File: src/rtl/tag_nios_system_sysid_arbiter_if.sv
// Bus bundle between two Avalon-MM pipelined read masters, the round-robin
// arbiter and the shared 32-bit read-only ID/status slave.
`timescale 1ns/1ps
interface tag_nios_system_sysid_arbiter_if #(
    parameter int CNT_WIDTH = 16
);
    logic                 m0_read;
    logic                 m0_address;
    logic                 m0_waitrequest;
    logic [31:0]          m0_readdata;
    logic                 m0_readdatavalid;
    logic                 m1_read;
    logic                 m1_address;
    logic                 m1_waitrequest;
    logic [31:0]          m1_readdata;
    logic                 m1_readdatavalid;
    logic                 s_address;
    logic [31:0]          s_readdata;
    logic [CNT_WIDTH-1:0] m0_grant_count;
    logic [CNT_WIDTH-1:0] m1_grant_count;

    // Arbiter side
    modport slave (
        input  m0_read, m0_address, m1_read, m1_address, s_readdata,
        output m0_waitrequest, m0_readdata, m0_readdatavalid,
        output m1_waitrequest, m1_readdata, m1_readdatavalid,
        output s_address, m0_grant_count, m1_grant_count
    );

    // Environment side: the two masters plus the shared slave
    modport master (
        output m0_read, m0_address, m1_read, m1_address, s_readdata,
        input  m0_waitrequest, m0_readdata, m0_readdatavalid,
        input  m1_waitrequest, m1_readdata, m1_readdatavalid,
        input  s_address, m0_grant_count, m1_grant_count
    );
endinterface

File: src/rtl/tag_nios_system_sysid_arbiter.sv
// Two-master round-robin arbiter in front of a fixed-latency read-only slave.
// At most one read is granted per cycle; a {valid, owner} tag follows each
// grant down a pipeline and steers the returned slave data to its owner.
`timescale 1ns/1ps
module tag_nios_system_sysid_arbiter #(
    parameter int SLAVE_LATENCY = 0,
    parameter int CNT_WIDTH     = 16
) (
    input  logic                              clock,
    input  logic                              reset,
    tag_nios_system_sysid_arbiter_if.slave    bus
);

    if (SLAVE_LATENCY < 0 || SLAVE_LATENCY > 3) begin : g_bad_latency
        $error("SLAVE_LATENCY must be in 0..3");
    end

    typedef struct packed {
        logic vld;
        logic id;
    } tag_t;

    localparam logic [CNT_WIDTH-1:0] CNT_MAX = '1;

    logic                 last_grant_q, last_grant_d;
    logic                 s_addr_q, s_addr_d;
    logic                 grant0, grant1;
    tag_t                 cur_tag, data_tag;
    logic [31:0]          rd0_q, rd1_q;
    logic                 rdv0_q, rdv1_q;
    logic [CNT_WIDTH-1:0] cnt0_q, cnt0_d, cnt1_q, cnt1_d;

    // Arbitration, slave address steering and next-state for counters
    always_comb begin
        grant0 = 1'b0;
        grant1 = 1'b0;
        if (!reset) begin
            if (bus.m0_read && (!bus.m1_read || last_grant_q)) begin
                grant0 = 1'b1;
            end else if (bus.m1_read) begin
                grant1 = 1'b1;
            end
        end

        last_grant_d = last_grant_q;
        s_addr_d     = s_addr_q;
        if (grant0) begin
            last_grant_d = 1'b0;
            s_addr_d     = bus.m0_address;
        end else if (grant1) begin
            last_grant_d = 1'b1;
            s_addr_d     = bus.m1_address;
        end

        cur_tag.vld = grant0 | grant1;
        cur_tag.id  = grant1;

        cnt0_d = cnt0_q;
        if (grant0 && cnt0_q != CNT_MAX) begin
            cnt0_d = cnt0_q + 1'b1;
        end
        cnt1_d = cnt1_q;
        if (grant1 && cnt1_q != CNT_MAX) begin
            cnt1_d = cnt1_q + 1'b1;
        end
    end

    // Tag pipeline: stage 0 is the live grant, SLAVE_LATENCY registered stages follow
    if (SLAVE_LATENCY == 0) begin : g_lat0
        always_comb data_tag = cur_tag;
    end else begin : g_pipe
        localparam int TW = 2 * SLAVE_LATENCY;
        tag_t [SLAVE_LATENCY-1:0] tag_q;

        // Shift tags one stage per cycle; reset discards every in-flight read
        always_ff @(posedge clock) begin
            if (reset) begin
                tag_q <= '0;
            end else begin
                tag_q <= TW'({tag_q, cur_tag});
            end
        end

        always_comb data_tag = tag_q[SLAVE_LATENCY-1];
    end

    // Arbiter state, counters and data return to the owning master
    always_ff @(posedge clock) begin
        if (reset) begin
            last_grant_q <= 1'b1;
            s_addr_q     <= 1'b0;
            cnt0_q       <= '0;
            cnt1_q       <= '0;
            rdv0_q       <= 1'b0;
            rdv1_q       <= 1'b0;
            rd0_q        <= '0;
            rd1_q        <= '0;
        end else begin
            last_grant_q <= last_grant_d;
            s_addr_q     <= s_addr_d;
            cnt0_q       <= cnt0_d;
            cnt1_q       <= cnt1_d;
            rdv0_q       <= data_tag.vld & ~data_tag.id;
            rdv1_q       <= data_tag.vld &  data_tag.id;
            if (data_tag.vld && !data_tag.id) begin
                rd0_q <= bus.s_readdata;
            end
            if (data_tag.vld && data_tag.id) begin
                rd1_q <= bus.s_readdata;
            end
        end
    end

    assign bus.m0_waitrequest   = bus.m0_read & ~grant0;
    assign bus.m1_waitrequest   = bus.m1_read & ~grant1;
    assign bus.s_address        = s_addr_d;
    assign bus.m0_readdata      = rd0_q;
    assign bus.m1_readdata      = rd1_q;
    assign bus.m0_readdatavalid = rdv0_q;
    assign bus.m1_readdatavalid = rdv1_q;
    assign bus.m0_grant_count   = cnt0_q;
    assign bus.m1_grant_count   = cnt1_q;

endmodule

File: src/flat_wrapper.sv
// flat-port wrapper written by rule: the top's interface ports become plain ports
module tag_nios_system_sysid_arbiter_flat 
#(
    parameter int SLAVE_LATENCY = 0,
    parameter int CNT_WIDTH     = 16
)
  (clock, reset, bus_m0_read, bus_m0_address, bus_m1_read, bus_m1_address, bus_s_readdata, bus_m0_waitrequest, bus_m0_readdata, bus_m0_readdatavalid, bus_m1_waitrequest, bus_m1_readdata, bus_m1_readdatavalid, bus_s_address, bus_m0_grant_count, bus_m1_grant_count);
  tag_nios_system_sysid_arbiter_if #(.CNT_WIDTH(CNT_WIDTH)) bus_i ();
  input  logic clock;
  input  logic reset;
  input wire logic [$bits(bus_i.m0_read)-1:0] bus_m0_read;
  input wire logic [$bits(bus_i.m0_address)-1:0] bus_m0_address;
  input wire logic [$bits(bus_i.m1_read)-1:0] bus_m1_read;
  input wire logic [$bits(bus_i.m1_address)-1:0] bus_m1_address;
  input wire logic [$bits(bus_i.s_readdata)-1:0] bus_s_readdata;
  output wire logic [$bits(bus_i.m0_waitrequest)-1:0] bus_m0_waitrequest;
  output wire logic [$bits(bus_i.m0_readdata)-1:0] bus_m0_readdata;
  output wire logic [$bits(bus_i.m0_readdatavalid)-1:0] bus_m0_readdatavalid;
  output wire logic [$bits(bus_i.m1_waitrequest)-1:0] bus_m1_waitrequest;
  output wire logic [$bits(bus_i.m1_readdata)-1:0] bus_m1_readdata;
  output wire logic [$bits(bus_i.m1_readdatavalid)-1:0] bus_m1_readdatavalid;
  output wire logic [$bits(bus_i.s_address)-1:0] bus_s_address;
  output wire logic [$bits(bus_i.m0_grant_count)-1:0] bus_m0_grant_count;
  output wire logic [$bits(bus_i.m1_grant_count)-1:0] bus_m1_grant_count;
  assign bus_i.m0_read = bus_m0_read;
  assign bus_i.m0_address = bus_m0_address;
  assign bus_i.m1_read = bus_m1_read;
  assign bus_i.m1_address = bus_m1_address;
  assign bus_i.s_readdata = bus_s_readdata;
  assign bus_m0_waitrequest = bus_i.m0_waitrequest;
  assign bus_m0_readdata = bus_i.m0_readdata;
  assign bus_m0_readdatavalid = bus_i.m0_readdatavalid;
  assign bus_m1_waitrequest = bus_i.m1_waitrequest;
  assign bus_m1_readdata = bus_i.m1_readdata;
  assign bus_m1_readdatavalid = bus_i.m1_readdatavalid;
  assign bus_s_address = bus_i.s_address;
  assign bus_m0_grant_count = bus_i.m0_grant_count;
  assign bus_m1_grant_count = bus_i.m1_grant_count;
  tag_nios_system_sysid_arbiter #(.SLAVE_LATENCY(SLAVE_LATENCY), .CNT_WIDTH(CNT_WIDTH)) u_core (.clock(clock), .reset(reset), .bus(bus_i));
endmodule
File: config.mk
export PLATFORM = asap7
export DESIGN_NAME = tag_nios_system_sysid_arbiter_flat
export DESIGN_NICKNAME = d
export VERILOG_FILES = /design/src/rtl/tag_nios_system_sysid_arbiter_if.sv /design/src/rtl/tag_nios_system_sysid_arbiter.sv /design/src/flat_wrapper.sv
export SDC_FILE = /design/constraint.sdc
export NUM_CORES = 1
export LEC_CHECK = 0
export ABC_AREA = 1
export BUFFER_PORTS_ARGS = -buffer_cell BUFx2_ASAP7_75t_R
export CAP_MARGIN = 20
export CORE_AREA = 1.2 1.2 16.5 16.7
export CORNER = TC
export CTS_BUF_LIST = BUFx2_ASAP7_75t_R BUFx4_ASAP7_75t_R BUFx8_ASAP7_75t_R
export DETAILED_ROUTE_END_ITERATION = 10
export DIE_AREA = 0 0 17.7 17.9
export PLACE_DENSITY = 0.51
export SETUP_SLACK_MARGIN = 15.0
export SYNTH_ARGS = -nofsm -noshare
export SYNTH_HDL_FRONTEND = slang
export SYNTH_SLANG_ARGS = --single-unit
File: constraint.sdc
# times in ps, capacitances in fF
create_clock -name clock -period 370 [get_ports clock]
set_input_delay 55.5 -clock clock [delete_from_list [all_inputs] [get_ports clock]]
set_output_delay 55.5 -clock clock [all_outputs]
set_load 2 [all_outputs]
File: asap7_excerpts/config.mk
# Excerpt of asap7/config.mk
# A value set with ?= is a default, which the design's own settings replace.
export DONT_USE_CELLS          = *x1p*_ASAP7* *xp*_ASAP7*
export DONT_USE_CELLS          += SDF* ICG*
export IO_PLACER_H             ?= M4
export IO_PLACER_V             ?= M5
export MIN_ROUTING_LAYER       ?= M2
export MIN_CLK_ROUTING_LAYER   ?= M4
export MAX_ROUTING_LAYER       ?= M7
File: asap7_excerpts/tech.lef
# Excerpt of asap7/lef/asap7_tech_1x_201209.lef
LAYER M1
  TYPE ROUTING ;
  DIRECTION VERTICAL ;
  PITCH 0.036 ;
  WIDTH 0.018 ;
END M1
LAYER M2
  TYPE ROUTING ;
  DIRECTION HORIZONTAL ;
  WIDTH 0.018 ;
  PITCH 0.045 0.036 ;
END M2
LAYER M3
  TYPE ROUTING ;
  DIRECTION VERTICAL ;
  PITCH 0.036 ;
  WIDTH 0.018 ;
END M3
LAYER M4
  TYPE ROUTING ;
  DIRECTION HORIZONTAL ;
  PITCH 0.048 ;
  WIDTH 0.024 ;
END M4
LAYER M5
  TYPE ROUTING ;
  DIRECTION VERTICAL ;
  PITCH 0.048 ;
  WIDTH 0.024 ;
END M5
LAYER M6
  TYPE ROUTING ;
  DIRECTION HORIZONTAL ;
  PITCH 0.064 ;
  WIDTH 0.032 ;
END M6
LAYER M7
  TYPE ROUTING ;
  DIRECTION VERTICAL ;
  PITCH 0.064 ;
  WIDTH 0.032 ;
  TYPE ROUTING ;
  DIRECTION VERTICAL ;
END M7
# Excerpt of asap7/lef/asap7sc7p5t_28_R_1x_220121a.lef
SITE asap7sc7p5t
  CLASS CORE ;
  SIZE 0.054 BY 0.270 ;
END asap7sc7p5t
File: asap7_excerpts/setRC.tcl
# Excerpt of asap7/setRC.tcl
# Resistance in kohm and capacitance in fF, per um of wire. Final timing uses extracted values instead.
set_layer_rc -layer M2 -resistance 4.62311E-02 -capacitance 1.84542E-01
set_layer_rc -layer M3 -resistance 3.63251E-02 -capacitance 1.53955E-01
set_layer_rc -layer M4 -resistance 2.03083E-02 -capacitance 1.89434E-01
set_layer_rc -layer M5 -resistance 1.93005E-02 -capacitance 1.71593E-01
set_layer_rc -layer M6 -resistance 1.18619E-02 -capacitance 1.76146E-01
set_layer_rc -layer M7 -resistance 1.25311E-02 -capacitance 1.47030E-01
set_wire_rc -signal -resistance 3.23151E-02 -capacitance 1.73323E-01
set_wire_rc -clock -resistance 5.13971E-02 -capacitance 1.44549E-01
File: asap7_excerpts/cells.lib
/* Parts of the Liberty data used for synthesis and timing (excerpt, values as in the source). It
   holds, for a selection of cell families, the type with the most total area after synthesis of the
   first run. It also covers part of the worst setup path after synthesis of the first run. Some of
   that path's arcs have their delay table, with only the index points near the path's slews and
   loads. The other tables are samples, cut to their first index points. All files have the units
   and conditions of the first. Everything else is left out. */
/* asap7/lib/NLDM/asap7sc7p5t_AO_RVT_TT_nldm_211120.lib.gz */
library (asap7sc7p5t_AO_RVT_TT_nldm_211120) {
  delay_model : table_lookup;
  capacitive_load_unit (1,ff);
  leakage_power_unit : "1pW";
  time_unit : "1ps";
  voltage_unit : "1V";
  nom_temperature : 25;
  nom_voltage : 0.7;
  operating_conditions (PVT_0P7V_25C) {
    process : 1;
    temperature : 25;
    voltage : 0.7;
  }
  lu_table_template (delay_template_7x7_x1) {
    variable_1 : input_net_transition;
    variable_2 : total_output_net_capacitance;
  }
  power_lut_template (power_template_7x7_x1) {
    variable_1 : input_transition_time;
    variable_2 : total_output_net_capacitance;
  }
  cell (AO21x1_ASAP7_75t_R) {
    area : 0.08748;
    leakage_power () {
      value : 121.333;
    }
    pin (Y) {
      direction : output;
      function : "(A1 * A2) + (B)";
      internal_power () {
        related_pin : "B";
        when : "(!A1 * !A2)";
        rise_power (power_template_7x7_x1) {
          index_1 ("5, 10, 20");
          index_2 ("0.72, 1.44, 2.88");
          values ( \
            "0.101072, 0.105126, 0.108445", \
            "0.096912, 0.100737, 0.104178", \
            "0.092836, 0.0960597, 0.100402" \
          );
        }
      }
    }
    pin (A1) {
      direction : input;
      capacitance : 0.556025;
      rise_capacitance : 0.556025;
      fall_capacitance : 0.547479;
    }
    pin (A2) {
      direction : input;
      capacitance : 0.57002;
      rise_capacitance : 0.57002;
      fall_capacitance : 0.56961;
    }
    pin (B) {
      direction : input;
      capacitance : 0.570737;
      rise_capacitance : 0.56451;
      fall_capacitance : 0.570737;
    }
  }
  cell (AOI21x1_ASAP7_75t_R) {
    area : 0.11664;
    pin (Y) {
      direction : output;
      function : "(!A1 * !B) + (!A2 * !B)";
      timing () {
        related_pin : "A2";
        timing_sense : negative_unate;
        timing_type : combinational;
        cell_rise (delay_template_7x7_x1) {
          index_1 ("5, 10");
          index_2 ("0.36, 0.72");
          values ( \
            "8.81627, 10.2534", \
            "10.205, 11.6247" \
          );
        }
      }
    }
    pin (A1) {
      direction : input;
      capacitance : 1.11252;
      rise_capacitance : 1.09883;
      fall_capacitance : 1.11252;
    }
    pin (A2) {
      direction : input;
      capacitance : 0.963289;
      rise_capacitance : 0.963289;
      fall_capacitance : 0.962465;
    }
    pin (B) {
      direction : input;
      capacitance : 1.13437;
      rise_capacitance : 1.13437;
      fall_capacitance : 1.1324;
    }
  }
}
/* asap7/lib/NLDM/asap7sc7p5t_INVBUF_RVT_TT_nldm_220122.lib.gz */
library (asap7sc7p5t_INVBUF_RVT_TT_nldm_211120) {
  lu_table_template (delay_template_7x7_x1) {
    variable_1 : input_net_transition;
    variable_2 : total_output_net_capacitance;
  }
  cell (INVx1_ASAP7_75t_R) {
    area : 0.04374;
    leakage_power () {
      value : 51.1588;
    }
    pin (Y) {
      direction : output;
      function : "!A";
      timing () {
        related_pin : "A";
        timing_sense : negative_unate;
        timing_type : combinational;
        cell_fall (delay_template_7x7_x1) {
          index_1 ("10, 20, 40");
          index_2 ("0.72, 1.44");
          values ( \
            "7.71302, 10.1596", \
            "10.1061, 13.3743", \
            "13.269, 17.8226" \
          );
        }
      }
    }
    pin (A) {
      direction : input;
      capacitance : 0.619928;
      rise_capacitance : 0.619928;
      fall_capacitance : 0.619647;
    }
  }
}
/* asap7/lib/NLDM/asap7sc7p5t_SEQ_RVT_TT_nldm_220123.lib */
library (asap7sc7p5t_SEQ_RVT_TT_nldm_220123) {
  power_lut_template (passive_power_template_7x1) {
    variable_1 : input_transition_time;
  }
  cell (DFFHQNx1_ASAP7_75t_R) {
    area : 0.2916;
    leakage_power () {
      value : 229.737;
    }
    pin (QN) {
      direction : output;
      function : "IQN";
    }
    pin (CLK) {
      direction : input;
      capacitance : 0.474736;
      rise_capacitance : 0.474467;
      fall_capacitance : 0.474736;
      internal_power () {
        when : "(!D * !QN)";
        fall_power (passive_power_template_7x1) {
          index_1 ("5, 10, 20");
          values ( \
            "0.573837, 0.570405, 0.564506" \
          );
        }
      }
    }
    pin (D) {
      direction : input;
      capacitance : 0.558822;
      rise_capacitance : 0.558822;
      fall_capacitance : 0.555706;
    }
    ff (IQN,IQNN) {
      clocked_on : "CLK";
      next_state : "!D";
    }
  }
}
/* asap7/lib/NLDM/asap7sc7p5t_SIMPLE_RVT_TT_nldm_211120.lib.gz */
library (asap7sc7p5t_SIMPLE_RVT_TT_nldm_211120) {
  lu_table_template (delay_template_7x7_x1) {
    variable_1 : input_net_transition;
    variable_2 : total_output_net_capacitance;
  }
  cell (AND2x4_ASAP7_75t_R) {
    area : 0.1458;
    pin (Y) {
      direction : output;
      function : "(A * B)";
      timing () {
        related_pin : "B";
        timing_sense : positive_unate;
        timing_type : combinational;
        cell_rise (delay_template_7x7_x1) {
          index_1 ("80, 160");
          index_2 ("2.88, 5.76, 11.52");
          values ( \
            "34.775, 38.4717, 44.768", \
            "43.2358, 47.1337, 53.5716" \
          );
        }
      }
    }
    pin (A) {
      direction : input;
      capacitance : 1.02282;
      rise_capacitance : 1.02282;
      fall_capacitance : 1.00014;
    }
    pin (B) {
      direction : input;
      capacitance : 0.986417;
      rise_capacitance : 0.98545;
      fall_capacitance : 0.986417;
    }
  }
  cell (AND3x1_ASAP7_75t_R) {
    area : 0.08748;
    leakage_power () {
      value : 100.76;
    }
    pin (Y) {
      direction : output;
      function : "(A * B * C)";
    }
    pin (A) {
      direction : input;
      capacitance : 0.589755;
      rise_capacitance : 0.589102;
      fall_capacitance : 0.589755;
    }
    pin (B) {
      direction : input;
      capacitance : 0.553015;
      rise_capacitance : 0.553015;
      fall_capacitance : 0.541101;
    }
    pin (C) {
      direction : input;
      capacitance : 0.55229;
      rise_capacitance : 0.55229;
      fall_capacitance : 0.539277;
    }
  }
  cell (NOR2x1_ASAP7_75t_R) {
    area : 0.08748;
    leakage_power () {
      value : 82.0628;
    }
    pin (Y) {
      direction : output;
      function : "(!A * !B)";
    }
    pin (A) {
      direction : input;
      capacitance : 1.00136;
      rise_capacitance : 0.963743;
      fall_capacitance : 1.00136;
    }
    pin (B) {
      direction : input;
      capacitance : 1.01718;
      rise_capacitance : 1.01718;
      fall_capacitance : 1.01471;
    }
  }
  cell (NOR2x2_ASAP7_75t_R) {
    area : 0.1458;
    pin (Y) {
      direction : output;
      function : "(!A * !B)";
      timing () {
        related_pin : "A";
        timing_sense : negative_unate;
        timing_type : combinational;
        cell_fall (delay_template_7x7_x1) {
          index_1 ("20, 40, 80");
          index_2 ("1.44, 2.88, 5.76");
          values ( \
            "13.5865, 16.426, 21.2654", \
            "18.053, 21.9103, 27.9938", \
            "24.284, 29.2631, 37.7358" \
          );
        }
      }
    }
    pin (A) {
      direction : input;
      capacitance : 1.93079;
      rise_capacitance : 1.86264;
      fall_capacitance : 1.93079;
    }
    pin (B) {
      direction : input;
      capacitance : 2.05083;
      rise_capacitance : 2.05083;
      fall_capacitance : 2.04352;
    }
  }
}
# --- The excerpt's cells in the synthesized netlist of the first run ---
synth_cell_usage:
  columns: ["cell", "count", "total_area_um2"]
  rows:
  - ["DFFHQNx1", 100, 29.160]
  - ["AO21x1", 74, 6.474]
  - ["NOR2x1", 74, 6.474]
  - ["AND3x1", 68, 5.949]
  - ["INVx1", 109, 4.768]
  - ["AOI21x1", 29, 3.383]
  - ["NOR2x2", 4, 0.583]
  - ["AND2x4", 1, 0.146]
  - ["other types (15)", 130, 12.306]
  - ["total", 589, 69.240]

# --- Cell delays on the worst setup path before layout of the first run ---
# OpenSTA, ideal clock, no wires.
synth_launch:
  path_kind: "register to register"
  launch_clk_at_ps: 0.0
synth_path_arcs:
  columns: ["cell", "pins", "edges", "input_transition_ps", "fanout", "load_cap_fF", "cell_delay_ps"]
  rows:
  - ["DFFHQNx1", "CLK->QN", "rise->rise", 0.0, 5, 4.66, 66.2]
  - ["NOR2x1", "A->Y", "rise->fall", 51.8, 2, 1.57, 24.8]
  - ["NAND2x1", "A->Y", "fall->rise", 25.5, 2, 2.40, 24.7]
  - ["NOR2x2", "A->Y", "rise->fall", 30.5, 5, 3.61, 20.7]
  - ["AOI21x1", "A1->Y", "fall->rise", 22.1, 8, 8.54, 45.0]
  - ["AND2x4", "B->Y", "rise->rise", 80.2, 2, 1.58, 33.1]
  - ["INVx1", "A->Y", "rise->fall", 11.1, 1, 0.96, 8.8]
  - ["AOI21x1", "A2->Y", "fall->rise", 9.5, 1, 0.56, 10.9]
synth_capture:
  arrival_time_ps: 234.2
  t_required_ps: 348.8
  setup_slack_ps: 114.6

==> impl_metrics.xml, run 1 <==
<?xml version="1.0" encoding="UTF-8"?>
<metrics>
  <group name="run_status">
    <metric name="outcome" unit="">completed</metric>
  </group>
  <group name="setup_path">
    <metric name="critical_path.cell_chain" unit="">NAND2x1 -&gt; AND3x2 -&gt; AO21x1 -&gt; NAND2x1 -&gt; BUFx2</metric>
    <metric name="cp_common_cell" unit="">NAND2x1</metric>
    <metric name="rr_worst_depth" unit="">7</metric>
    <metric name="timing.critical_path.from_type" unit="">flip-flop</metric>
    <metric name="critical_path.max_stage_delay" unit="ps">72</metric>
    <metric name="timing.critical_path.arrival" unit="ps">278</metric>
    <metric name="timing.critical_path.required" unit="ps">315</metric>
    <metric name="critical_path.slowest_cell" unit="">DFFHQNx1</metric>
    <metric name="crit_path_end_kind" unit="">output port</metric>
    <metric name="critical_path.max_fanout" unit="">11</metric>
    <metric name="critPathKind" unit="">flip-flop to output port</metric>
  </group>
  <group name="sta">
    <metric name="fin_skew" unit="ps">5.60</metric>
    <metric name="final_period_minus_worst_setup_slack" unit="ps">334</metric>
    <metric name="max_slew_headroom_at_the_worst_pin" unit="">0.0855</metric>
    <metric name="maximum_frequency_from_static_timing_analysis" unit="GHz">3.00</metric>
    <metric name="finalHoldViolations" unit="">0</metric>
    <metric name="slew_viol_final" unit="">0</metric>
    <metric name="timing.final.setup_violations" unit="">0</metric>
    <metric name="tightestPinTransition" unit="ps">293</metric>
    <metric name="grt_setup_unrepaired" unit="">no</metric>
    <metric name="final.period_utilization" unit="">0.902</metric>
    <metric name="worst_hold_slack" unit="ps">4.00</metric>
    <metric name="summed_negative_setup_slack_over_all_endpoints" unit="ps">0</metric>
  </group>
  <group name="cells_and_area">
    <metric name="num_antenna_cells" unit="">0</metric>
    <metric name="mostFrequentLayoutCell" unit="">BUFx2</metric>
    <metric name="highest_count_cells_in_the_layout_ignoring_fill_and_taps" unit="">BUFx2 (142), INVx1 (109), DFFHQNx1 (100), NOR2x1 (74), AO21x1 (74)</metric>
    <metric name="finalNetCount" unit="">760</metric>
    <metric name="area_overhead_vs_synth" unit="%">20.4</metric>
    <metric name="layout-drive-gt1-share" unit="">0.270</metric>
    <metric name="filler_cell_count" unit="">1154</metric>
  </group>
  <group name="place">
    <metric name="detailed_place_hpwl" unit="mm">1.25</metric>
    <metric name="finalWeightedCongestion" unit="">0.525</metric>
    <metric name="io_buffers" unit="">138</metric>
  </group>
  <group name="cts">
    <metric name="cts_root_buffer" unit="">BUFx4</metric>
    <metric name="clkSinkCount" unit="">100</metric>
    <metric name="clk_latency" unit="ps">69</metric>
    <metric name="postCtsSetupBuffers" unit="">0</metric>
    <metric name="worst_setup_hold_path_clk_slew" unit="ps">31</metric>
    <metric name="cts_tree" unit="">built</metric>
    <metric name="cts_buffers" unit="">9</metric>
    <metric name="cts-htree-levels" unit="">3</metric>
    <metric name="cts_max_path_buffers" unit="">2</metric>
  </group>
  <group name="grt">
    <metric name="grt_overflow" unit="">0</metric>
    <metric name="globalRoutem4Util" unit="">0.0233</metric>
    <metric name="grt_util_m3" unit="">0.118</metric>
    <metric name="grt_usage" unit="">0.0628</metric>
    <metric name="grt_busiest_layer" unit="">M2</metric>
    <metric name="first_global_vias" unit="">5017</metric>
    <metric name="use_m2" unit="">0.147</metric>
    <metric name="grt_start_max_net_pins" unit="">86</metric>
    <metric name="grt_first_pass_wirelength" unit="mm">2.59</metric>
  </group>
  <group name="detailed_routing">
    <metric name="vias_per_cell" unit="">6.27</metric>
    <metric name="detail_route.drc_violations" unit="">0</metric>
    <metric name="routed_wire_length_per_instance" unit="um">1.96</metric>
    <metric name="antenna_violating_nets_post_route" unit="">0</metric>
    <metric name="route.final.wire_length" unit="mm">1.65</metric>
    <metric name="detailedRoute.firstIterationViolations" unit="">71</metric>
    <metric name="dr_total_vias" unit="">5264</metric>
    <metric name="detail_route.first_pass.iterations" unit="">2</metric>
  </group>
  <group name="power_and_ir_drop">
    <metric name="powerDensity" unit="nW/um^2">7560</metric>
    <metric name="power.total" unit="mW">0.630</metric>
    <metric name="power.leakage" unit="nW">73.4</metric>
    <metric name="peakVddDrop" unit="mV">1.63</metric>
  </group>
  <group name="yosys">
    <metric name="yosysWarningCount" unit="">1</metric>
    <metric name="synth_seq_cells" unit="">100</metric>
    <metric name="netlist_instances" unit="">589</metric>
    <metric name="synth-seq-area-share" unit="">0.421</metric>
    <metric name="synth_cell_types" unit="">23</metric>
    <metric name="synth.cell_area" unit="um^2">69.2</metric>
    <metric name="synthesis.nets" unit="">627</metric>
    <metric name="postSynthAreaPerCell" unit="um^2">0.118</metric>
  </group>
  <group name="hold_path">
    <metric name="hold_class" unit="">input pin to flip-flop</metric>
    <metric name="depth_of_the_worst_hold_timing_path" unit="">2</metric>
  </group>
  <group name="floorplan">
    <metric name="design.portCount" unit="">139</metric>
    <metric name="die_height" unit="um">17.9</metric>
    <metric name="start_util" unit="">0.301</metric>
    <metric name="core_area" unit="um^2">230</metric>
    <metric name="fp.dieArea" unit="um^2">317</metric>
    <metric name="fp.dieW" unit="um">17.7</metric>
    <metric name="std_cell_rows" unit="">56</metric>
  </group>
  <group name="run">
    <metric name="max_cap_viol_count" unit="">0</metric>
  </group>
</metrics>
[through the flow]
step,cell area (um^2),setup WS (ps),util,cells
4_1_cts,83.0,32.5,0.361,835
5_1_grt,83.3,22.2,0.362,839
3_5_place_dp,81.3,85.7,0.353,819
3_3_place_gp,81.3,91.0,0.353,819
6_report,83.3,36.4,0.362,839
2_1_floorplan,69.2,115,-,589
[worst max-delay path, delay by kind of cell, from the launching register on]
family,cells,cell delay (ps)
DFF,1,72
buffers and inverters,1,23
and+or+nand+nor,3,88
AOI/OAI and AO/OA,1,27
[cell usage after synthesis]
| cell | number | area, um^2 |
|---|---|---|
| INVx3 | 1 | 0.0729 |
| BUFx3 | 9 | 0.787 |
| XOR2x2 | 2 | 0.321 |
| AND2x4 | 1 | 0.146 |
| NOR3x1 | 1 | 0.160 |
| DFFHQNx1 | 100 | 29.2 |
| BUFx2 | 18 | 1.31 |
| OR4x1 | 2 | 0.204 |
| OR3x1 | 1 | 0.0875 |
| INVx1 | 109 | 4.77 |
| AND3x1 | 68 | 5.95 |
| NAND2x2 | 4 | 0.583 |
| NOR2x1 | 74 | 6.47 |
| OA21x2 | 2 | 0.204 |
| AOI21x1 | 29 | 3.38 |
| AND4x1 | 1 | 0.102 |
| AND2x2 | 15 | 1.31 |
| INVx2 | 1 | 0.0583 |
| NOR2x2 | 4 | 0.583 |
| OAI21x1 | 22 | 2.57 |
| NAND2x1 | 50 | 4.37 |
| NAND3x1 | 1 | 0.160 |
| AO21x1 | 74 | 6.47 |
[state kept, by name (all words and copies together) (netlist names)]
name / flops
u_core.last_grant_q: 1
u_core.bus.m1_readdatavalid: 1
u_core.bus.m0_readdata: 32
u_core.bus.m1_grant_count: 16
u_core.bus.m1_readdata: 32
u_core.s_addr_q: 1
u_core.bus.m0_readdatavalid: 1
u_core.bus.m0_grant_count: 16
[layer usage]
layer	routed length, um	vias to the layer above
M3	740	289
M7	0	-
M2	714	2804
M4	130	69
M5	60	0
M6	0	0
M1	-	2102
[cell type report]
type / instances / area (um^2) / share of cell area
multi-input cells: 351 / 33.1 / 0.397
flip-flops and latches: 100 / 29.2 / 0.350
repair buffers: 149 / 11.1 / 0.134
inverters: 111 / 4.90 / 0.0588
well taps: 112 / 3.27 / 0.0392
clock buffers: 10 / 1.09 / 0.0131
clock inverters: 6 / 0.685 / 0.00822
[path summary, 6_finish.rpt]
| kind | startpoint | endpoint | slack, ps |
|---|---|---|---|
| max | u_core.last_grant_q | bus_s_address | 36 |
| min | bus_m0_read | u_core.last_grant_q | 4 |
| max reg2reg | u_core.last_grant_q | u_core.bus.m1_grant_count[12] | 83 |
| min reg2reg | u_core.bus.m1_grant_count[15] | u_core.bus.m1_grant_count[15] | 59 |
[cells by family after synthesis]
| logic type | after synthesis | synth area share |
|---|---|---|
| buffers and inverters | 138 | 0.101 |
| XOR/XNOR | 2 | 0.00463 |
| flip-flops | 100 | 0.421 |
| AND/OR/NAND/NOR | 222 | 0.291 |
| AO/OA/AOI/OAI | 127 | 0.182 |
[power breakdown]
group | internal, mW | switching (mW) | leakage [nW]
Sequential | 0.338 | 0.00521 | 22.3
Combinational | 0.0429 | 0.0551 | 48.9
Clock | 0.0648 | 0.124 | 2.21
Total | 0.445 | 0.184 | 73.4
[timing repair]
item	4_1_cts	5_1_grt
setup endpoints to repair	1	0
resized for setup	1	0
hold endpoints to repair	0	4
hold buffers	0	4
(Power assumes the default switching activity.)
==> run 2, diff against run 1 <==
GPL_TIMING_DRIVEN = 0   (was not set)
==> impl_metrics.xml, run 2 (synthesis gave the netlist of run 1 again) <==
<?xml version="1.0" encoding="UTF-8"?>
<metrics>
  <group name="place">
    <metric name="detailed_place_hpwl" unit="mm">1.33</metric>
    <metric name="postPlaceCellArea" unit="um^2">82.5</metric>
    <metric name="dpl_worst_slack" unit="ps">60.8</metric>
    <metric name="post-place-cells" unit="">838</metric>
    <metric name="io_buffers" unit="">137</metric>
    <metric name="finalWeightedCongestion" unit="">0.509</metric>
  </group>
  <group name="grt">
    <metric name="first_global_vias" unit="">5144</metric>
    <metric name="grt_usage" unit="">0.0650</metric>
    <metric name="grt_first_pass_wirelength" unit="mm">2.66</metric>
    <metric name="grt_overflow" unit="">0</metric>
    <metric name="grt_start_max_net_pins" unit="">17</metric>
  </group>
  <group name="cells_and_area">
    <metric name="finalNetCount" unit="">776</metric>
    <metric name="stdcell_count" unit="">854</metric>
    <metric name="fin_util" unit="">0.367</metric>
    <metric name="final_design_area_no_fill" unit="um^2">84.4</metric>
    <metric name="layout-drive-gt1-share" unit="">0.283</metric>
    <metric name="highest_count_cells_in_the_layout_ignoring_fill_and_taps" unit="">BUFx2 (156), INVx1 (109), DFFHQNx1 (100), NOR2x1 (74), AO21x1 (74)</metric>
    <metric name="mostFrequentLayoutCell" unit="">BUFx2</metric>
    <metric name="area_overhead_vs_synth" unit="%">21.9</metric>
    <metric name="num_antenna_cells" unit="">0</metric>
  </group>
  <group name="hold_path">
    <metric name="hold_class" unit="">input pin to flip-flop</metric>
  </group>
  <group name="cts">
    <metric name="postCtsSetupBuffers" unit="">1</metric>
    <metric name="post_cts_resize_count" unit="">0</metric>
    <metric name="cts_buffers" unit="">9</metric>
    <metric name="worst_setup_hold_path_clk_slew" unit="ps">29</metric>
    <metric name="clk_latency" unit="ps">67</metric>
    <metric name="clkSinkCount" unit="">100</metric>
    <metric name="cts_max_path_buffers" unit="">2</metric>
    <metric name="cts-htree-levels" unit="">3</metric>
    <metric name="cts_tree" unit="">built</metric>
    <metric name="cts_root_buffer" unit="">BUFx4</metric>
    <metric name="cts-hold-fix-buffers" unit="">0</metric>
  </group>
  <group name="setup_path">
    <metric name="timing.rr.end" unit="">u_core.bus.m1_grant_count[4]</metric>
    <metric name="timing.critical_path.required" unit="ps">315</metric>
    <metric name="timing.critical_path.arrival" unit="ps">281</metric>
    <metric name="crit_path_end_kind" unit="">output port</metric>
    <metric name="capture_point_of_the_critical_path" unit="">bus_m1_waitrequest</metric>
    <metric name="rr_worst_depth" unit="">7</metric>
    <metric name="setup.worst_path.start" unit="">u_core.last_grant_q</metric>
    <metric name="timing.critical_path.from_type" unit="">flip-flop</metric>
    <metric name="critical_path.max_fanout" unit="">10</metric>
    <metric name="worst-r2r-setup-slack" unit="ps">95</metric>
    <metric name="worstReg2RegStart" unit="">u_core.bus.m1_grant_count[4]</metric>
    <metric name="critPathKind" unit="">flip-flop to output port</metric>
  </group>
  <group name="sta">
    <metric name="slew_viol_final" unit="">0</metric>
    <metric name="grt_setup_unrepaired" unit="">no</metric>
    <metric name="max_slew_headroom_at_the_worst_pin" unit="">0.673</metric>
    <metric name="maximum_frequency_from_static_timing_analysis" unit="GHz">2.97</metric>
    <metric name="final_period_minus_worst_setup_slack" unit="ps">337</metric>
    <metric name="finalHoldViolations" unit="">0</metric>
    <metric name="worst_hold_slack" unit="ps">6.03</metric>
    <metric name="fin_skew" unit="ps">5.53</metric>
    <metric name="worst_slack" unit="ps">33.2</metric>
    <metric name="tightestPinTransition" unit="ps">105</metric>
    <metric name="timing.final.setup_violations" unit="">0</metric>
    <metric name="final.period_utilization" unit="">0.910</metric>
    <metric name="summed_negative_setup_slack_over_all_endpoints" unit="ps">0</metric>
  </group>
  <group name="power_and_ir_drop">
    <metric name="powerDensity" unit="nW/um^2">7220</metric>
    <metric name="peakVddDrop" unit="mV">1.76</metric>
    <metric name="power.leakage" unit="nW">74.0</metric>
    <metric name="power.total" unit="mW">0.610</metric>
  </group>
  <group name="floorplan">
    <metric name="fp.dieW" unit="um">17.7</metric>
    <metric name="start_util" unit="">0.301</metric>
    <metric name="fp.dieArea" unit="um^2">317</metric>
    <metric name="core_area" unit="um^2">230</metric>
    <metric name="std_cell_rows" unit="">56</metric>
    <metric name="die_height" unit="um">17.9</metric>
    <metric name="design.portCount" unit="">139</metric>
  </group>
  <group name="detailed_routing">
    <metric name="detailedRoute.firstIterationViolations" unit="">62</metric>
    <metric name="wl_m4" unit="um">128</metric>
    <metric name="dr_total_vias" unit="">5227</metric>
    <metric name="routed_wire_length_per_instance" unit="um">1.99</metric>
    <metric name="route.final.wire_length" unit="mm">1.70</metric>
    <metric name="route.top_layer_used" unit="">M5</metric>
    <metric name="detail_route.first_pass.iterations" unit="">4</metric>
    <metric name="vias_per_cell" unit="">6.12</metric>
    <metric name="detail_route.drc_violations" unit="">0</metric>
    <metric name="wl_m2" unit="um">744</metric>
    <metric name="antenna_violating_nets_post_route" unit="">0</metric>
    <metric name="detailroute.wirelength.m3" unit="um">766</metric>
  </group>
  <group name="run_status">
    <metric name="outcome" unit="">completed</metric>
  </group>
  <group name="run">
    <metric name="max_cap_viol_count" unit="">0</metric>
  </group>
</metrics>
run 2: cell count changes in the layout (fill, tap and decap cells not counted), sizes merged:
cell and change:
BUF +16, CKINVDC +2, INV -3
run 2: final cells by class:
cell class	instances	area, um^2
tap	112	3.27
sequential	100	29.2
fill	1193	146
multi-input combinational	351	33.1
buffer	27	2.10
clock inverter	5	0.846
clock buffer	10	0.991
inverter	111	4.90
timing repair buffer	138	10.1
run 2: critical path: stages (launching register included):
cell      delay [ps]
DFFHQNx1          62
NOR2x1            17
NOR2x1            25
BUFx3             37
BUFx3             34
NOR2x1            14
BUFx2             24
run 2: worst min-delay path by stage:
| stage | start | to | slack [ps] | cells after the start |
|---|---|---|---|---|
| after floorplan | bus_m0_read | u_core.last_grant_q | 53 | 1 |
| after global placement | u_core.bus.m1_grant_count[15] | u_core.bus.m1_grant_count[15] | 59 | 1 |
| after detailed placement | u_core.bus.m1_grant_count[15] | u_core.bus.m1_grant_count[15] | 60 | 1 |
| after CTS | bus_m0_read | u_core.last_grant_q | 3 | 2 |
| after global routing | bus_s_readdata[23] | u_core.bus.m0_readdata[23] | 0.5 | 2 |
| final | bus_m0_read | u_core.last_grant_q | 6 | 2 |
run 2: metal layers:
| layer | global-route usage | vias to the layer above |
|---|---|---|
| M7 | 0 | - |
| M4 | 0.0224 | 74 |
| M3 | 0.123 | 265 |
| M1 | - | 2133 |
| M2 | 0.153 | 2755 |
| M5 | 0.0189 | 0 |
| M6 | 0 | 0 |
run 2: power by group:
part           switching, mW  internal [mW]  leakage (nW)
combinational         0.0567         0.0439          50.0
sequential           0.00503          0.338          22.3
clock                  0.112         0.0539          1.63
total                  0.174          0.436          74.0
==> run 3, diff against run 2 <==
RECOVER_POWER = 25   (was not set)
==> impl_metrics.xml, run 3 (synthesis gave the netlist of run 1 again) <==
<?xml version="1.0" encoding="UTF-8"?>
<metrics>
  <group name="run_status">
    <metric name="outcome" unit="">completed</metric>
  </group>
  <group name="sta">
    <metric name="finalHoldViolations" unit="">0</metric>
    <metric name="timing.final.setup_violations" unit="">0</metric>
    <metric name="final_period_minus_worst_setup_slack" unit="ps">341</metric>
    <metric name="worst_slack" unit="ps">29.1</metric>
    <metric name="worst_hold_slack" unit="ps">6.21</metric>
    <metric name="maximum_frequency_from_static_timing_analysis" unit="GHz">2.93</metric>
    <metric name="fin_skew" unit="ps">5.58</metric>
    <metric name="max_slew_headroom_at_the_worst_pin" unit="">0.672</metric>
    <metric name="slew_viol_final" unit="">0</metric>
    <metric name="grt_setup_unrepaired" unit="">no</metric>
    <metric name="tightestPinTransition" unit="ps">105</metric>
    <metric name="summed_negative_setup_slack_over_all_endpoints" unit="ps">0</metric>
    <metric name="final.period_utilization" unit="">0.921</metric>
  </group>
  <group name="cells_and_area">
    <metric name="filler_cell_count" unit="">1190</metric>
    <metric name="num_antenna_cells" unit="">0</metric>
    <metric name="highest_count_cells_in_the_layout_ignoring_fill_and_taps" unit="">BUFx2 (158), INVx1 (109), DFFHQNx1 (100), NOR2x1 (74), AO21x1 (74)</metric>
    <metric name="finalNetCount" unit="">776</metric>
    <metric name="area_overhead_vs_synth" unit="%">21.8</metric>
    <metric name="final_design_area_no_fill" unit="um^2">84.3</metric>
    <metric name="area.sequential" unit="um^2">29.2</metric>
    <metric name="mostFrequentLayoutCell" unit="">BUFx2</metric>
    <metric name="fin_util" unit="">0.366</metric>
    <metric name="layout-drive-gt1-share" unit="">0.282</metric>
    <metric name="total_area_of_multi_input_combinational_cells" unit="um^2">33.0</metric>
    <metric name="stdcell_count" unit="">854</metric>
  </group>
  <group name="setup_path">
    <metric name="setup.worst_path.start" unit="">u_core.last_grant_q</metric>
    <metric name="logic_depth_of_the_worst_path_buffers_included" unit="">7</metric>
    <metric name="critPathKind" unit="">flip-flop to output port</metric>
    <metric name="capture_point_of_the_critical_path" unit="">bus_s_address</metric>
    <metric name="worst-r2r-setup-slack" unit="ps">81</metric>
    <metric name="critical_path.slowest_cell" unit="">DFFHQNx1</metric>
    <metric name="critical_path.cell_chain" unit="">BUFx2 -&gt; NAND2x1 -&gt; AND3x1 -&gt; BUFx2 -&gt; AO21x1 -&gt; NAND2x1 -&gt; BUFx2</metric>
    <metric name="path_delay_family" unit="">buffers and inverters</metric>
    <metric name="critical_path.max_stage_delay" unit="ps">60</metric>
    <metric name="timing.rr.end" unit="">u_core.bus.m1_grant_count[14]</metric>
    <metric name="cp_common_cell" unit="">BUFx2</metric>
    <metric name="rr_worst_depth" unit="">8</metric>
    <metric name="timing.critical_path.from_type" unit="">flip-flop</metric>
    <metric name="crit_path_end_kind" unit="">output port</metric>
    <metric name="timing.critical_path.arrival" unit="ps">285</metric>
    <metric name="timing.critical_path.required" unit="ps">315</metric>
    <metric name="critical_path.max_fanout" unit="">7</metric>
    <metric name="worstReg2RegStart" unit="">u_core.last_grant_q</metric>
    <metric name="critPathBufInv" unit="">3</metric>
  </group>
  <group name="floorplan">
    <metric name="fp.dieArea" unit="um^2">317</metric>
    <metric name="start_util" unit="">0.301</metric>
    <metric name="core_area" unit="um^2">230</metric>
    <metric name="std_cell_rows" unit="">56</metric>
    <metric name="fp.dieW" unit="um">17.7</metric>
    <metric name="die_height" unit="um">17.9</metric>
    <metric name="design.portCount" unit="">139</metric>
  </group>
  <group name="detailed_routing">
    <metric name="antenna_violating_nets_post_route" unit="">0</metric>
    <metric name="vias_per_cell" unit="">6.10</metric>
    <metric name="detail_route.first_pass.iterations" unit="">4</metric>
    <metric name="dr_total_vias" unit="">5208</metric>
    <metric name="detail_route.drc_violations" unit="">0</metric>
    <metric name="route.final.wire_length" unit="mm">1.70</metric>
    <metric name="detailedRoute.firstIterationViolations" unit="">64</metric>
    <metric name="routed_wire_length_per_instance" unit="um">1.99</metric>
  </group>
  <group name="cts">
    <metric name="cts-hold-fix-buffers" unit="">0</metric>
    <metric name="worst_setup_hold_path_clk_slew" unit="ps">28</metric>
    <metric name="cts_root_buffer" unit="">BUFx4</metric>
    <metric name="clkSinkCount" unit="">100</metric>
    <metric name="clk_latency" unit="ps">67</metric>
    <metric name="cts_buffers" unit="">9</metric>
    <metric name="cts-htree-levels" unit="">3</metric>
    <metric name="cts_max_path_buffers" unit="">2</metric>
    <metric name="post_cts_resize_count" unit="">0</metric>
    <metric name="cts_tree" unit="">built</metric>
    <metric name="postCtsSetupBuffers" unit="">1</metric>
  </group>
  <group name="grt">
    <metric name="grt_overflow" unit="">0</metric>
    <metric name="grt_start_max_net_pins" unit="">17</metric>
    <metric name="grt_first_pass_wirelength" unit="mm">2.66</metric>
    <metric name="first_global_vias" unit="">5144</metric>
    <metric name="grt_usage" unit="">0.0650</metric>
  </group>
  <group name="power_and_ir_drop">
    <metric name="power_report.internal_total" unit="mW">0.436</metric>
    <metric name="peakVddDrop" unit="mV">1.76</metric>
    <metric name="power.total" unit="mW">0.609</metric>
    <metric name="powerDensity" unit="nW/um^2">7220</metric>
    <metric name="p_sw" unit="mW">0.173</metric>
    <metric name="power.leakage" unit="nW">73.8</metric>
    <metric name="clkPwrFrac" unit="">0.272</metric>
    <metric name="seq_power_share" unit="">0.564</metric>
    <metric name="share_comb_of_total_power" unit="">0.165</metric>
    <metric name="switching_power_share_of_the_total" unit="">0.284</metric>
  </group>
  <group name="place">
    <metric name="io_buffers" unit="">137</metric>
    <metric name="postPlaceCellArea" unit="um^2">82.5</metric>
    <metric name="dpl_worst_slack" unit="ps">60.8</metric>
    <metric name="finalWeightedCongestion" unit="">0.509</metric>
    <metric name="post-place-cells" unit="">838</metric>
    <metric name="detailed_place_hpwl" unit="mm">1.33</metric>
  </group>
  <group name="hold_path">
    <metric name="hold_class" unit="">input pin to flip-flop</metric>
  </group>
  <group name="run">
    <metric name="max_cap_viol_count" unit="">0</metric>
  </group>
</metrics>
run 3: worst reg2reg max path, stage delays in order (launching register included):
cell and delay (ps):
DFFHQNx1 60, BUFx2 30, INVx1 12, NAND2x1 12
NAND2x1 48, AOI21x1 58, INVx2 30, NAND2x1 15
AOI21x1 12
run 3: how the worst min path moves through the flow:
stage	depth (start not counted)	endpoint	start	slack [ps]
after global placement	1	u_core.bus.m1_grant_count[15]	u_core.bus.m1_grant_count[15]	59
after floorplan	1	u_core.last_grant_q	bus_m0_read	53
after detailed placement	1	u_core.bus.m1_grant_count[15]	u_core.bus.m1_grant_count[15]	60
final	2	u_core.last_grant_q	bus_m0_read	6
after CTS	2	u_core.last_grant_q	bus_m0_read	3
after global routing	2	u_core.bus.m0_readdata[23]	bus_s_readdata[23]	0.5
run 3: cell type report:
| type | count | share of cell area |
|---|---|---|
| Multi-Input combinational cell | 351 | 0.392 |
| Sequential cell | 100 | 0.346 |
| Timing Repair Buffer | 138 | 0.119 |
| Inverter | 111 | 0.0581 |
| Tap cell | 112 | 0.0387 |
| Buffer | 27 | 0.0247 |
| Clock buffer | 10 | 0.0118 |
| Clock inverter | 5 | 0.0100 |
run 3: power groups by stage:
stage                     registers, mW  logic (mW)  clock network, mW
after floorplan                   0.357      0.0650                  0
after global placement            0.357       0.101                  0
after detailed placement          0.357       0.101                  0
after CTS                         0.343       0.102              0.169
after global routing              0.344       0.106              0.179
final                             0.343       0.100              0.165
run 3: metal layers:
metal  up-vias  GRT usage  share of wire  routed length (um)
M6           0          0              0                   0
M2        2737      0.153           0.44                 741
M5           0     0.0189          0.037                  62
M4          74     0.0224          0.075                 128
M1        2133          -              -                   -
M3         264      0.123           0.45                 763
M7           -          0              0                   0
